### config.mk
export PLATFORM = asap7
export DESIGN_NAME = estimate_seq_flat
export DESIGN_NICKNAME = d
export VERILOG_FILES = /design/src/rtl/estimate_pkg.sv /design/src/rtl/estimate_seq_if.sv /design/src/rtl/estimate_seq_capture.sv /design/src/rtl/estimate_seq.sv /design/src/flat_wrapper.sv
export SDC_FILE = /design/constraint.sdc
export NUM_CORES = 1
export LEC_CHECK = 0
export BUFFER_PORTS_ARGS = -buffer_cell BUFx2_ASAP7_75t_R
export CAP_MARGIN = 20
export CELL_PAD_IN_SITES_DETAIL_PLACEMENT = 0
export CELL_PAD_IN_SITES_GLOBAL_PLACEMENT = 2
export CORE_ASPECT_RATIO = 0.5
export CORE_MARGIN = 1
export CORE_UTILIZATION = 38
export CORNER = BC
export CTS_CLUSTER_SIZE = 20
export DETAILED_ROUTE_END_ITERATION = 10
export GPL_TIMING_DRIVEN = 0
export PLACE_DENSITY_LB_ADDON = 0.1
export SETUP_SLACK_MARGIN = 2.0
export SLEW_MARGIN = 40
export SYNTH_ARGS = -nofsm -noshare
export SYNTH_HDL_FRONTEND = slang
export SYNTH_HIERARCHICAL = 1
export SYNTH_MINIMUM_KEEP_SIZE = 0
export SYNTH_SLANG_ARGS = --single-unit
### constraint.sdc
# times in ps, capacitances in fF
create_clock -name clk -period 450 [get_ports clk]
set_clock_uncertainty 15 [all_clocks]
set_input_delay 67.5 -clock clk [delete_from_list [all_inputs] [get_ports clk]]
set_output_delay 67.5 -clock clk [all_outputs]
set_load 1 [all_outputs]
### src/rtl/estimate_pkg.sv
// Shared types and constants for the estimate-array command sequencer.
// Command encodings match the array's com port.
package estimate_pkg;

    typedef enum logic [2:0] {
        CMD_INI   = 3'd0,
        CMD_ACC   = 3'd1,
        CMD_POOL  = 3'd2,
        CMD_NORM  = 3'd3,
        CMD_ACTIV = 3'd4,
        CMD_ACC8  = 3'd5,
        CMD_NORM8 = 3'd6,
        CMD_NOP   = 3'd7
    } com_t;

    // Cycles from com=ACTIV on the array port until activ is valid.
    localparam int unsigned ACTIV_LAT = 3;

    typedef enum logic [2:0] {
        StIdle,
        StIni,
        StAcc,
        StPool,
        StNorm,
        StActiv,
        StDrain,
        StDone
    } seq_state_t;

endpackage

### src/rtl/estimate_seq_if.sv
// Array/input-buffer bus between the sequencer (master) and the estimate array plus
// its activation buffer (slave).
interface estimate_seq_if #(
    parameter int unsigned ADDR_W  = 16,
    parameter int unsigned IBUF_AW = 10
);
    logic [IBUF_AW-1:0] ibuf_addr;
    logic [31:0]        ibuf_rdata;
    logic [2:0]         com;
    logic [ADDR_W-1:0]  addr;
    logic [31:0]        data;
    logic [31:0]        activ;

    modport master (
        output ibuf_addr, com, addr, data,
        input  ibuf_rdata, activ
    );

    modport slave (
        input  ibuf_addr, com, addr, data,
        output ibuf_rdata, activ
    );
endinterface

### src/rtl/estimate_seq_capture.sv
// Tracks each ACTIV command through the array latency and latches the resulting
// activ word, pulsing out_valid the cycle after the capture edge.
module estimate_seq_capture
    import estimate_pkg::*;
(
    input  logic        clk,
    input  logic        reset,
    input  com_t        com_i,
    input  logic [31:0] activ_i,
    output logic        out_valid_o,
    output logic [31:0] out_data_o
);

    logic [ACTIV_LAT-1:0] pipe_q, pipe_d;
    logic                 valid_q, valid_d;
    logic [31:0]          data_q, data_d;

    always_comb begin
        pipe_d  = {pipe_q[ACTIV_LAT-2:0], com_i == CMD_ACTIV};
        valid_d = pipe_q[ACTIV_LAT-1];
        data_d  = pipe_q[ACTIV_LAT-1] ? activ_i : data_q;
    end

    always_ff @(posedge clk or posedge reset) begin
        if (reset) begin
            pipe_q  <= '0;
            valid_q <= 1'b0;
            data_q  <= '0;
        end else begin
            pipe_q  <= pipe_d;
            valid_q <= valid_d;
            data_q  <= data_d;
        end
    end

    assign out_valid_o = valid_q;
    assign out_data_o  = data_q;

endmodule

### src/rtl/estimate_seq.sv
// Layer command sequencer for the 32-lane estimate array: per output group issues
// INI / ACC x n_acc (per pool position) / POOL / NORM / ACTIV and captures the result.
module estimate_seq
    import estimate_pkg::*;
#(
    parameter int unsigned ADDR_W  = 16,
    parameter int unsigned IBUF_AW = 10,
    parameter int unsigned CNT_W   = 12
) (
    input  logic               clk,
    input  logic               reset,
    input  logic               start,
    input  logic               cfg_mode8,
    input  logic [CNT_W-1:0]   cfg_n_acc,
    input  logic [CNT_W-1:0]   cfg_n_pool,
    input  logic [CNT_W-1:0]   cfg_n_group,
    input  logic [ADDR_W-1:0]  cfg_pbase,
    input  logic [IBUF_AW-1:0] cfg_ibase,
    estimate_seq_if.master     bus,
    output logic               out_valid,
    output logic [31:0]        out_data,
    output logic               busy,
    output logic               done
);

    seq_state_t         state_q, state_d;
    logic               mode8_q, mode8_d;
    logic [CNT_W-1:0]   n_acc_q, n_acc_d;
    logic [CNT_W-1:0]   n_pool_q, n_pool_d;
    logic [CNT_W-1:0]   n_group_q, n_group_d;
    logic [IBUF_AW-1:0] ibase_q, ibase_d;
    logic [CNT_W-1:0]   k_q, k_d;
    logic [CNT_W-1:0]   p_q, p_d;
    logic [CNT_W-1:0]   g_q, g_d;
    logic [ADDR_W-1:0]  gbase_q, gbase_d;
    logic [IBUF_AW-1:0] iptr_q, iptr_d;
    com_t               com_q, com_d;
    logic [ADDR_W-1:0]  addr_q, addr_d;
    logic               cap_valid;

    always_comb begin
        state_d   = state_q;
        mode8_d   = mode8_q;
        n_acc_d   = n_acc_q;
        n_pool_d  = n_pool_q;
        n_group_d = n_group_q;
        ibase_d   = ibase_q;
        k_d       = k_q;
        p_d       = p_q;
        g_d       = g_q;
        gbase_d   = gbase_q;
        iptr_d    = iptr_q;
        com_d     = CMD_NOP;
        addr_d    = '0;

        unique case (state_q)
            StIdle: begin
                if (start) begin
                    // A zero count would never terminate its loop; run it once instead.
                    mode8_d   = cfg_mode8;
                    n_acc_d   = (cfg_n_acc == '0) ? CNT_W'(1) : cfg_n_acc;
                    n_pool_d  = (cfg_n_pool == '0) ? CNT_W'(1) : cfg_n_pool;
                    n_group_d = (cfg_n_group == '0) ? CNT_W'(1) : cfg_n_group;
                    ibase_d   = cfg_ibase;
                    iptr_d    = cfg_ibase;
                    gbase_d   = cfg_pbase;
                    k_d       = '0;
                    p_d       = '0;
                    g_d       = '0;
                    state_d   = StIni;
                end
            end
            StIni: begin
                com_d   = CMD_INI;
                state_d = StAcc;
            end
            StAcc: begin
                com_d  = mode8_q ? CMD_ACC8 : CMD_ACC;
                addr_d = gbase_q + ADDR_W'(k_q);
                iptr_d = iptr_q + IBUF_AW'(1);
                if (k_q == n_acc_q - CNT_W'(1)) begin
                    k_d     = '0;
                    state_d = StPool;
                end else begin
                    k_d = k_q + CNT_W'(1);
                end
            end
            StPool: begin
                com_d = CMD_POOL;
                if (p_q != n_pool_q - CNT_W'(1)) begin
                    p_d     = p_q + CNT_W'(1);
                    state_d = StAcc;
                end else begin
                    p_d     = '0;
                    state_d = StNorm;
                end
            end
            StNorm: begin
                com_d   = mode8_q ? CMD_NORM8 : CMD_NORM;
                addr_d  = gbase_q + ADDR_W'(n_acc_q);
                state_d = StActiv;
            end
            StActiv: begin
                com_d   = CMD_ACTIV;
                state_d = StDrain;
            end
            StDrain: begin
                // Hold until the group's activ word is out so groups never overlap.
                if (cap_valid) begin
                    if (g_q != n_group_q - CNT_W'(1)) begin
                        g_d     = g_q + CNT_W'(1);
                        gbase_d = gbase_q + ADDR_W'(n_acc_q) + ADDR_W'(1);
                        iptr_d  = ibase_q;
                        state_d = StIni;
                    end else begin
                        state_d = StDone;
                    end
                end
            end
            StDone: begin
                state_d = StIdle;
            end
            default: begin
                state_d = StIdle;
            end
        endcase
    end

    always_ff @(posedge clk or posedge reset) begin
        if (reset) begin
            state_q   <= StIdle;
            mode8_q   <= 1'b0;
            n_acc_q   <= '0;
            n_pool_q  <= '0;
            n_group_q <= '0;
            ibase_q   <= '0;
            k_q       <= '0;
            p_q       <= '0;
            g_q       <= '0;
            gbase_q   <= '0;
            iptr_q    <= '0;
            com_q     <= CMD_NOP;
            addr_q    <= '0;
        end else begin
            state_q   <= state_d;
            mode8_q   <= mode8_d;
            n_acc_q   <= n_acc_d;
            n_pool_q  <= n_pool_d;
            n_group_q <= n_group_d;
            ibase_q   <= ibase_d;
            k_q       <= k_d;
            p_q       <= p_d;
            g_q       <= g_d;
            gbase_q   <= gbase_d;
            iptr_q    <= iptr_d;
            com_q     <= com_d;
            addr_q    <= addr_d;
        end
    end

    // The buffer read launched during an ACC issue lands alongside the registered com.
    assign bus.ibuf_addr = iptr_q;
    assign bus.com       = com_q;
    assign bus.addr      = addr_q;
    assign bus.data      = (com_q == CMD_ACC || com_q == CMD_ACC8) ? bus.ibuf_rdata : '0;

    assign busy = (state_q != StIdle);
    assign done = (state_q == StDone);

    estimate_seq_capture u_capture (
        .clk         (clk),
        .reset       (reset),
        .com_i       (com_q),
        .activ_i     (bus.activ),
        .out_valid_o (cap_valid),
        .out_data_o  (out_data)
    );

    assign out_valid = cap_valid;

endmodule

### src/flat_wrapper.sv
// flat-port wrapper written by rule: the top's interface ports become plain ports
module estimate_seq_flat import estimate_pkg::*;
#(
    parameter int unsigned ADDR_W  = 16,
    parameter int unsigned IBUF_AW = 10,
    parameter int unsigned CNT_W   = 12
)
  (clk, reset, start, cfg_mode8, cfg_n_acc, cfg_n_pool, cfg_n_group, cfg_pbase, cfg_ibase, out_valid, out_data, busy, done, bus_ibuf_addr, bus_com, bus_addr, bus_data, bus_ibuf_rdata, bus_activ);
  estimate_seq_if #(.ADDR_W(ADDR_W), .IBUF_AW(IBUF_AW)) bus_i ();
  input  logic clk;
  input  logic reset;
  input  logic start;
  input  logic cfg_mode8;
  input  logic [CNT_W-1:0] cfg_n_acc;
  input  logic [CNT_W-1:0] cfg_n_pool;
  input  logic [CNT_W-1:0] cfg_n_group;
  input  logic [ADDR_W-1:0] cfg_pbase;
  input  logic [IBUF_AW-1:0] cfg_ibase;
  output logic out_valid;
  output logic [31:0] out_data;
  output logic busy;
  output logic done;
  output wire logic [$bits(bus_i.ibuf_addr)-1:0] bus_ibuf_addr;
  output wire logic [$bits(bus_i.com)-1:0] bus_com;
  output wire logic [$bits(bus_i.addr)-1:0] bus_addr;
  output wire logic [$bits(bus_i.data)-1:0] bus_data;
  input wire logic [$bits(bus_i.ibuf_rdata)-1:0] bus_ibuf_rdata;
  input wire logic [$bits(bus_i.activ)-1:0] bus_activ;
  assign bus_ibuf_addr = bus_i.ibuf_addr;
  assign bus_com = bus_i.com;
  assign bus_addr = bus_i.addr;
  assign bus_data = bus_i.data;
  assign bus_i.ibuf_rdata = bus_ibuf_rdata;
  assign bus_i.activ = bus_activ;
  estimate_seq #(.ADDR_W(ADDR_W), .IBUF_AW(IBUF_AW), .CNT_W(CNT_W)) u_core (.clk(clk), .reset(reset), .start(start), .cfg_mode8(cfg_mode8), .cfg_n_acc(cfg_n_acc), .cfg_n_pool(cfg_n_pool), .cfg_n_group(cfg_n_group), .cfg_pbase(cfg_pbase), .cfg_ibase(cfg_ibase), .bus(bus_i), .out_valid(out_valid), .out_data(out_data), .busy(busy), .done(done));
endmodule
======== After elaboration in Yosys (flattened, before gate mapping) ========
Cells that the tools add are included.
word-level totals
  register bits after elaboration ......... 167
  input bits .............................. 130
  word-level logic and storage cells ...... 89
operators by class
  $add $sub $neg .......................... 10
  equal/unequal tests ..................... 17
  muxes and demuxes ....................... 30
  reduce and logical (&&, ||, !) cells .... 16
operators with widths
  cell                   number
  $mux 12                8
  $pmux 12 s2            3
  $pmux 16 s2            2
  $mux 16                3
  $add 12x1->12 const B  3
  $logic_not 12->1       3
  $sub 12x1->12 const B  3
  $add 16x12->16         2
  $mux 32                1
  $mux 10                3
  $pmux 10 s3            1
  $ne 12x12->1           2
  $pmux 3 s8             1
  $mux 3                 7
  $eq 3x3->1 const B     6
  $add 16x1->16 const B  1
  $pmux 3 s5             1
  $eq 12x12->1           1
  $add 10x1->10 const B  1
  $reduce_and 4->1       2
  $eq 3x1->1 const B     2
  $eq 3x2->1 const B     2
  $reduce_and 2->1       3
  $reduce_bool 2->1      3
  other kinds (6)        9

======== Depth between registers and ports, before layout ========
Gate-level depths: netlist (run 1).
  depth after elaboration ................. 5
  gate-level depth with buffers ........... 12
  depth with buffers taken out ............ 11

======== By module ========
The synthesis (run 1) kept the hierarchy.
modules (own cells, without submodules)
  module                times used  cells each  area an instance (µm²)  sequential area each (µm²)
  estimate_seq          1           1052        142.563                 49.659
  estimate_seq_capture  1           148         22.686                  13.647

======== Least setup slack after synthesis (run 1) ========
No wires, ideal clock.
  kind .................................... reg-to-reg
  start ................................... register u_core.n_acc_q[0]
  end ..................................... register u_core.gbase_q[14]
  arrival ................................. 329.4 ps
  required time ........................... 420.0 ps
  slack ................................... 90.6 ps
  cell stages (with the launch flop) ...... 13
  path buffers ............................ 1
  path through ............................ DFFASRHQNx1 -> BUFx3 -> OR2x2 -> FAx1 -> INVx1 -> MAJx2 -> OA211x2 -> OR4x1 -> AOI211x1 -> AND5x1 -> AND4x1 -> XNOR2x2 -> AOI21x1
on the way
  word-level cells in the longest chain between the ends .. 5
RTL lines
  item                    RTL line             source
  start, declared         estimate_seq.sv:28   logic [CNT_W-1:0] n_acc_q, n_acc_d;
  start signal, assigned  estimate_seq.sv:147  n_acc_q <= n_acc_d;
  $add 16x12->16          estimate_seq.sv:112  gbase_d = gbase_q + ADDR_W'(n_acc_q) + ADDR_W'(1);
  $add 16x1->16           estimate_seq.sv:112
  $mux 16                 estimate_seq.sv:110  if (g_q != n_group_q - CNT_W'(1)) begin
  $mux 16                 estimate_seq.sv:109  if (cap_valid) begin
  $pmux 16 s2             estimate_seq.sv:56   unique case (state_q)
  end signal, assigned    estimate_seq.sv:154  gbase_q <= gbase_d;
  end, declared           estimate_seq.sv:35   logic [ADDR_W-1:0] gbase_q, gbase_d;
Every way passes these cells. The select of a mux whose other input is x is not followed.
A chain may end at the register's enable or synchronous reset.

======== Final worst setup path (run 1) ========
Ends and elaborated chain as after synthesis.

==> out/qor.yml, run 1 <==
hpwl_mm: 3.29
vias: 13000
setup_violations: 0
ys_async_sr_fraction_pct: 100
stdcell_count: 1807
grt_pass1_vias: 12100
ys_seq_area_share_pct: 38.3
arrival_ps: 423
drt_pass1_iterations: 4
diodes: 0
dp_slack_ps: 63.1
synth.top_cell.area_share_pct: 38.3
cts_num_sinks: 167
postRouteAntennaNets: 0
wl_m3_mm: 2.10
synth.distinct_cells: 47
critPathMaxFanout: 10
drive_gt1_share_pct: 44.1
fin_crit_sh_pct: 87.7
slew_viol_final: 0
path_cells: "BUFx3 > OR2x2 > FAx1 > INVx1 > MAJx2 > OA211x2 > OR4x1 > AOI211x1 > AND5x1 > AND4x1 > XNOR2x2 > AOI21x1"
cts_tree: "done"
synth_most_common_cell: "DFFASRHQNx1"
port_buffers: 225
grt_overflow: 0
hold_class: "input pin to flop"
place_area_um2: 194
ys_seq_elements: 167
rsz0062_at_grt: "no"
synth_top_area_cell: "DFFASRHQNx1"
core_area_um2: 429
initialDrtViolationCount: 235
cts_setup_buffers: 0
wl_per_cell_um: 2.39
clk_latency_ps: 64
max_stage_delay_ps: 43
drt-m2-wl_mm: 1.75
max_cap_violations: 0
die_y_um: 16.7
synth.avg_cell_area_um2: 0.138
synth_common_cells: "DFFASRHQNx1, INVx1, OA21x2, NAND2x1, AND3x1"
path_class: "flop to flop"
ys.flop_type: "DFFASRHQNx1"
clk_root_buffer_cell: "BUFx8"
fin_nets: 1790
dp_cells: 1729
cp-start-kind: "flop"
rows: 54
yosys-top-cells-area: "DFFASRHQNx1, OA21x2, XNOR2x2"
dieArea_um2: 527
grt_pass1_wl_mm: 6.54
end_kind: "flop"
worst_path_max_delay_cell: "AND5x1"
grt_usage_pct: 9.78
tightest_slew_ps: 141
htreeDepth: 4
clk_pin_slew_ps: 13
syn2layout_area_growth_pct: 24.2
cts_resized: 0
status: "completed"
die_w_um: 31.5
hold_viol: 0
postLayoutCellArea_um2: 205
ir_drop_v: 0.00659
wl_m4_um: 294
cts.hold.buffers_added: 46
worst_slack_ps: 55.1
fin_tns_setup_ps: 0
clock_path_buffers: 2
vias_per_cell: 7.19
drc: 0
routed_wl_mm: 4.31
maxSlewHeadroom_pct: 55.9
period_needed_ps: 395
cp_data_required_time_ps: 478
synth_area_um2: 165
grt_max_degree: 37
power_leakage_uw: 0.117
synthCells: 1200
fmax_mhz: 2530
cts_made_buffers: 17
initial_core_util_pct: 38.5
ys_warn_count: 34
powerDensity_nw_per_um2: 20900
pin_count: 226
gp_congestion: 0.581
[per-stage QoR]
stage / utilization, % / hold slack (ps) / power [uW]
2_1_floorplan: - / 15.8 / 3170
3_3_place_gp: 44.9 / 16.6 / 3590
3_5_place_dp: 45.2 / 16.4 / 3600
4_1_cts: 47.8 / 0.222 / 4300
5_1_grt: 47.8 / 1.05 / 4430
6_report: 47.8 / 4.44 / 4290
[state kept, by name, summed over array words and instances, names as in the netlist, 10 cells and up]
name,flops
u_core/n_acc_q,12
u_core/n_pool_q,12
u_core/bus.addr,16
u_core/ibase_q,10
u_core/gbase_q,16
u_core/p_q,12
u_core/n_group_q,12
u_core/bus.ibuf_addr,10
u_core/u_capture/out_data_o,32
u_core/k_q,12
u_core/g_q,12
[power breakdown]
part           switching (uW)  leakage, uW  total (uW)  internal (uW)
logic                    1210       0.0904        2570           1350
registers                 189       0.0193        1040            854
clock network             279      0.00697         679            400
total                    1680        0.117        4290           2610
[per-layer routing]
metal	GRT usage, %	up-vias	share of wire [%]
M2	22.8	7285	41
M6	0	2	0
M4	2.47	183	6.8
M1	-	4817	-
M3	20.0	695	49
M7	0	-	0
M5	2.47	2	3.7
[cell usage in the layout, fill, tap and decap left out, drive strengths merged, types with 3 or more instances in the layout]
master,netlist,routed
XNOR2,70,70
AOI21,24,24
OA211,26,26
OR3,48,48
AND3,80,80
NOR3,3,3
OA21,105,105
DFFASRHQN,167,167
OAI21,24,24
OA22,7,7
XOR2,37,37
BUF,80,374
AND5,10,10
NOR2,29,29
AND2,38,38
OR4,12,12
OR2,40,40
OR5,8,8
AND4,17,17
CKINVDC,0,4
INV,138,146
MAJ,15,15
TIEHI,2,167
AO32,21,21
NAND2,94,94
OAI22,7,7
AO221,9,9
AO21,73,73
[worst max-delay path, delay by kind of cell (launching register included)]
family,cells,cell delay [ps]
and+or+nand+nor,4,126
AOI/OAI and AO/OA,3,70
buffers and inverters,2,49
adders and majority gates,2,46
DFF,1,39
xor gates and xnor gates,1,27
[path summary, 6_finish.rpt]
check                                           start                          to  slack, ps  cells past startpoint
max                                 u_core/n_acc_q[0]          u_core/gbase_q[14]         55                     12
min reg2reg                u_core/u_capture/pipe_q[0]  u_core/u_capture/pipe_q[1]         12                      1
min                                     cfg_n_pool[3]          u_core/n_pool_q[3]          4                      2
max in group asynchronous                       reset               u_core/p_q[4]        309                      4
max reg2reg                         u_core/n_acc_q[0]          u_core/gbase_q[14]         55                     12
min in group asynchronous                       reset              u_core/k_q[11]          8                      2
[final cells by class]
class | instances | area, um2
inverters | 138 | 6.09
well taps | 136 | 3.97
tie cells | 167 | 7.30
multi-input cells | 813 | 88.9
flip-flops and latches | 167 | 63.3
repair buffers | 274 | 20.7
plain buffers | 80 | 6.91
clock buffers | 20 | 5.95
clock inverters | 12 | 2.08
fillers | 2315 | 224
[logic make-up after synthesis]
group	count (synthesis)	synth area share, %
other	2	0.0529
adders and majority gates	17	1.44
buffers and inverters	218	7.84
xor gates and xnor gates	107	10.4
AOI/OAI and AO/OA	308	20.5
DFF	167	38.3
and+or+nand+nor	381	21.5
Power figures use the tool's default switching activity.
==> run 2: changes to the inputs <==
--- a/config.mk
+++ b/config.mk
@@ -17,6 +17,7 @@
 export DETAILED_ROUTE_END_ITERATION = 10
 export GPL_TIMING_DRIVEN = 0
 export PLACE_DENSITY_LB_ADDON = 0.1
+export RECOVER_POWER = 25
 export SETUP_SLACK_MARGIN = 2.0
 export SLEW_MARGIN = 40
 export SYNTH_ARGS = -nofsm -noshare
==> out/qor.yml, run 2 (same netlist as run 1, synthesis figures left out) <==
path_class: "flop to flop"
grt_max_degree: 37
diodes: 0
clk_latency_ps: 64
p_seq_share_pct: 24.4
setup_violations: 0
drt_pass1_iterations: 4
hold_class: "input pin to flop"
cts_made_buffers: 17
worst-path-buf-inv: 2
drt-m2-wl_mm: 1.75
dp_slack_ps: 63.1
wl_m3_mm: 2.10
cts.hold.buffers_added: 46
period_needed_ps: 395
clk_pin_slew_ps: 13
stdcell_count: 1807
power.switching_uw: 1680
initialDrtViolationCount: 235
initial_core_util_pct: 38.5
grt_usage_pct: 9.78
worst_slack_ps: 55.1
postRouteAntennaNets: 0
routed_wl_mm: 4.31
drive_gt1_share_pct: 44.0
clk_root_buffer_cell: "BUFx8"
clock_path_buffers: 2
status: "completed"
grt_overflow: 0
end_kind: "flop"
combPwrFrac_pct: 59.8
maxSlewHeadroom_pct: 24.2
cts_num_sinks: 167
htreeDepth: 4
fin_tns_setup_ps: 0
rows: 54
gp_congestion: 0.581
cpLargestDelayFamily: "simple AND/OR/NAND/NOR gates"
die_w_um: 31.5
cp_data_required_time_ps: 478
max_stage_delay_ps: 43
slew_viol_final: 0
grt_pass1_vias: 12100
swShare_pct: 39.2
port_buffers: 225
worst_path_max_delay_cell: "AND5x1"
cp-start-kind: "flop"
fin_nets: 1790
syn2layout_area_growth_pct: 23.9
grt_pass1_wl_mm: 6.54
max_cap_violations: 0
place_area_um2: 194
path_cells: "BUFx3 > OR2x2 > FAx1 > INVx1 > MAJx2 > OA211x2 > OR4x1 > AOI211x1 > AND5x1 > AND4x1 > XNOR2x2 > AOI21x1"
final_common_cell: "BUFx2"
pwr-share-clk_pct: 15.8
dp_cells: 1729
drc: 0
wl_m4_um: 294
final_cell_mix: "BUFx2, DFFASRHQNx1, TIEHIx1"
wl_per_cell_um: 2.39
ir_drop_v: 0.00658
hold_viol: 0
tightest_slew_ps: 243
critPathMaxFanout: 10
rsz0062_at_grt: "no"
vias: 13000
r2r_slack_ps: 55
postLayoutCellArea_um2: 205
die_y_um: 16.7
hpwl_mm: 3.29
whs_ps: 4.44
cts_resized: 0
pin_count: 226
cts_setup_buffers: 0
p_int_uw: 2610
cts_tree: "done"
fin_crit_sh_pct: 87.7
powerDensity_nw_per_um2: 20900
fmax_mhz: 2530
core_area_um2: 429
vias_per_cell: 7.19
dieArea_um2: 527
arrival_ps: 423
power_leakage_uw: 0.116
largest_reg_flops: 32
## run 2: cell types whose count changed in the layout (fill, tap and decap cells not counted)
cell	delta
BUFx16f	-2
BUFx2	+2
INVx1	+2
INVx2	-1
INVx3	-1
## run 2: cell type report
class / count / area [um2]
fill: 2315 / 224
multi-input combinational: 813 / 88.9
sequential: 167 / 63.3
timing repair buffer: 274 / 20.2
tie: 167 / 7.30
buffer: 80 / 6.91
inverter: 138 / 6.05
clock buffer: 20 / 5.95
tap: 136 / 3.97
clock inverter: 12 / 2.08
## run 2: metrics by stage
stage          power, uW  utilization (%)
2_1_floorplan       3170                -
3_3_place_gp        3590             44.9
3_5_place_dp        3600             45.2
4_1_cts             4300             47.8
5_1_grt             4430             47.7
6_report            4290             47.7
## run 2: worst paths after layout
check	from	endpoint	cells after the start
max reg2reg	u_core/n_acc_q[0]	u_core/gbase_q[14]	12
min	cfg_n_pool[3]	u_core/n_pool_q[3]	2
min reg2reg	u_core/u_capture/pipe_q[0]	u_core/u_capture/pipe_q[1]	1
max in group asynchronous	reset	u_core/p_q[4]	4
max	u_core/n_acc_q[0]	u_core/gbase_q[14]	12
min in group asynchronous	reset	u_core/k_q[11]	2
## run 2: layer usage
| metal | GRT usage, % | up-vias |
|---|---|---|
| M1 | - | 4817 |
| M2 | 22.8 | 7282 |
| M3 | 20.0 | 698 |
| M4 | 2.47 | 183 |
| M5 | 2.47 | 2 |
| M6 | 0 | 2 |
| M7 | 0 | - |
## run 2: power groups by stage
stage / Sequential [uW] / Clock [uW] / Combinational [uW]
finish: 1040 / 679 / 2560
CTS: 1050 / 689 / 2570
detailed placement: 1060 / 0 / 2550
global placement: 1060 / 0 / 2530
floorplan: 1040 / 0 / 2140
global route: 1060 / 706 / 2670
==> run 3: changes to the inputs <==
--- a/config.mk
+++ b/config.mk
@@ -5,6 +5,7 @@
 export SDC_FILE = /design/constraint.sdc
 export NUM_CORES = 1
 export LEC_CHECK = 0
+export ABC_AREA = 1
 export BUFFER_PORTS_ARGS = -buffer_cell BUFx2_ASAP7_75t_R
 export CAP_MARGIN = 20
 export CELL_PAD_IN_SITES_DETAIL_PLACEMENT = 0
==> out/qor.yml, run 3 <==
ys_seq_area_share_pct: 32.8
gp_congestion: 0.582
hold_viol: 0
diodes: 0
pin_count: 226
synth_common_cells: "INVx1, DFFASRHQNx1, NOR2x1, NAND2x1, XOR2x2"
r2r_end: "u_core/gbase_q[11]"
rows: 58
fmax_mhz: 2770
die_w_um: 33.9
synth_top_area_cell: "DFFASRHQNx1"
synthAdderAreaFrac_pct: 0.280
grt_overflow: 0
yosys-top-cells-area: "DFFASRHQNx1, XOR2x2, NOR2x1"
cp_data_required_time_ps: 480
ys.flop_type: "DFFASRHQNx1"
cts_setup_buffers: 0
synth_most_common_cell: "INVx1"
postRouteAntennaNets: 0
power_leakage_uw: 0.150
tightest_slew_ps: 232
cts_made_buffers: 17
grt_max_degree: 37
powerDensity_nw_per_um2: 5040
slew_viol_final: 0
final_util_pct: 46.5
rsz0062_at_grt: "no"
cts.hold.buffers_added: 43
synth.avg_cell_area_um2: 0.130
r2r_slack_ps: 88
clock_path_buffers: 2
drc: 0
largest_reg_flops: 32
final_common_cell: "BUFx2"
grt_usage_pct: 9.39
cts_num_sinks: 167
synth_comb_area_leader: "simple AND/OR/NAND/NOR gates"
r2r_start: "u_core/n_acc_q[0]"
dp_slack_ps: 92.9
die_y_um: 17.9
hold_end: "u_core/n_group_q[10]"
max_cap_violations: 0
cts_resized: 0
clk_root_buffer_cell: "BUFx8"
path_class: "flop to flop"
postLayoutCellArea_um2: 232
synth_xor_area_share_pct: 10.5
maxSlewHeadroom_pct: 27.5
port_buffers: 225
reg2reg_depth: 14
place_area_um2: 222
grt_pass1_vias: 13400
synth.top_cell.area_share_pct: 32.8
worst_slack_ps: 88.4
vias_per_cell: 6.80
drt_pass1_iterations: 4
dieArea_um2: 607
hold_class: "input pin to flop"
synth-compound-area-share_pct: 17.0
ys_warn_count: 34
min_from: "cfg_n_group[10]"
vias: 14200
synth_area_um2: 193
critPathMaxFanout: 10
synthCells: 1481
final_cell_mix: "BUFx2, INVx1, DFFASRHQNx1, TIEHIx1, NOR2x1"
syn2layout_area_growth_pct: 20.0
ir_drop_v: 0.00332
routed_wl_mm: 4.70
cts_tree: "done"
clk_pin_slew_ps: 12
status: "completed"
ys_async_sr_fraction_pct: 100
synth.distinct_cells: 37
setup_violations: 0
hold_depth: 2
core_area_um2: 498
drive_gt1_share_pct: 33.6
initial_core_util_pct: 38.7
end_kind: "flop"
arrival_ps: 392
fin_crit_sh_pct: 80.3
grt_pass1_wl_mm: 7.20
yosys.area_share.simple_pct: 30.4
period_needed_ps: 362
cp-start-kind: "flop"
fin_nets: 2069
clk_latency_ps: 64
ys_seq_elements: 167
htreeDepth: 4
hpwl_mm: 3.81
initialDrtViolationCount: 207
wl_per_cell_um: 2.24
[run 3: cell types whose count changed in the layout (fill, tap and decap cells not counted), sizes merged, moves of 47 or more]
cell   previous run  this run
OA21            105        13
AOI21            24        71
OAI21            24        74
INV             146       235
NOR2             29       218
NAND2            94       144
XOR2             37        98
[run 3: how the worst max path moves through the flow]
stage / from / to / slack [ps] / cells after the start
after floorplan: reset / u_core/bus.com[0] / 24 / 1
after CTS: u_core/n_acc_q[0] / u_core/gbase_q[11] / 89 / 14
final: u_core/n_acc_q[0] / u_core/gbase_q[11] / 88 / 14
after global placement: reset / u_core/bus.com[0] / -120 / 2
after global routing: u_core/n_acc_q[0] / u_core/gbase_q[11] / 76 / 14
after detailed placement: u_core/n_acc_q[0] / u_core/gbase_q[11] / 93 / 14
[run 3: stage by stage]
| stage | TNS (ps) | total power [uW] | hold slack (ps) | instances |
|---|---|---|---|---|
| finish | 0 | 1170 | 4.62 | 2095 |
| global route | 0 | 1200 | 1.57 | 2095 |
| CTS | 0 | 1190 | 0.0729 | 2095 |
| detailed placement | 0 | 503 | 16.4 | 2021 |
| global placement | -312 | 502 | 16.5 | 2017 |
| floorplan | 0 | 458 | 15.8 | 1646 |
[run 3: power by group]
part	total, uW	switching, uW	leakage (uW)	internal (uW)
registers	404	3.80	0.0191	400
logic	96.6	52.5	0.124	44.0
clock network	666	255	0.00683	411
total	1170	311	0.150	855
[run 3: critical path: stages, from the launching register on]
cell and delay, ps:
DFFASRHQNx1 39, BUFx3 23, NOR2x1 15, INVx1 12
FAx1 25, NAND2x1 20, AOI21x1 20, AOI21x1 25
XOR2x2 34, NOR3x1 20, NAND2x1 18, NOR2x1 26
XOR2x2 32, NAND2x1 7, OAI21x1 9
[run 3: layout make-up]
class / instances / area [um2]
timing repair buffer: 272 / 20.3
fill: 2667 / 267
tie: 167 / 7.30
buffer: 80 / 7.14
inverter: 227 / 9.97
clock inverter: 8 / 0.714
clock buffer: 23 / 6.33
sequential: 167 / 63.3
multi-input combinational: 1005 / 112
tap: 146 / 4.26
[run 3: per-layer routing]
layer  wire (um)  up-vias  GRT usage (%)
M1             -     5412              -
M2          1990     7961           22.6
M3          2260      669           18.7
M4           281      197           2.20
M5           165        0           2.39
M6             0        0              0
M7             0        -              0
[run 3: kinds of logic after synthesis]
group,count (synthesis)
DFF,167
xor gates and xnor gates,126
and+or+nand+nor,583
other,2
AOI/OAI and AO/OA,293
buffers and inverters,307
adders and majority gates,3
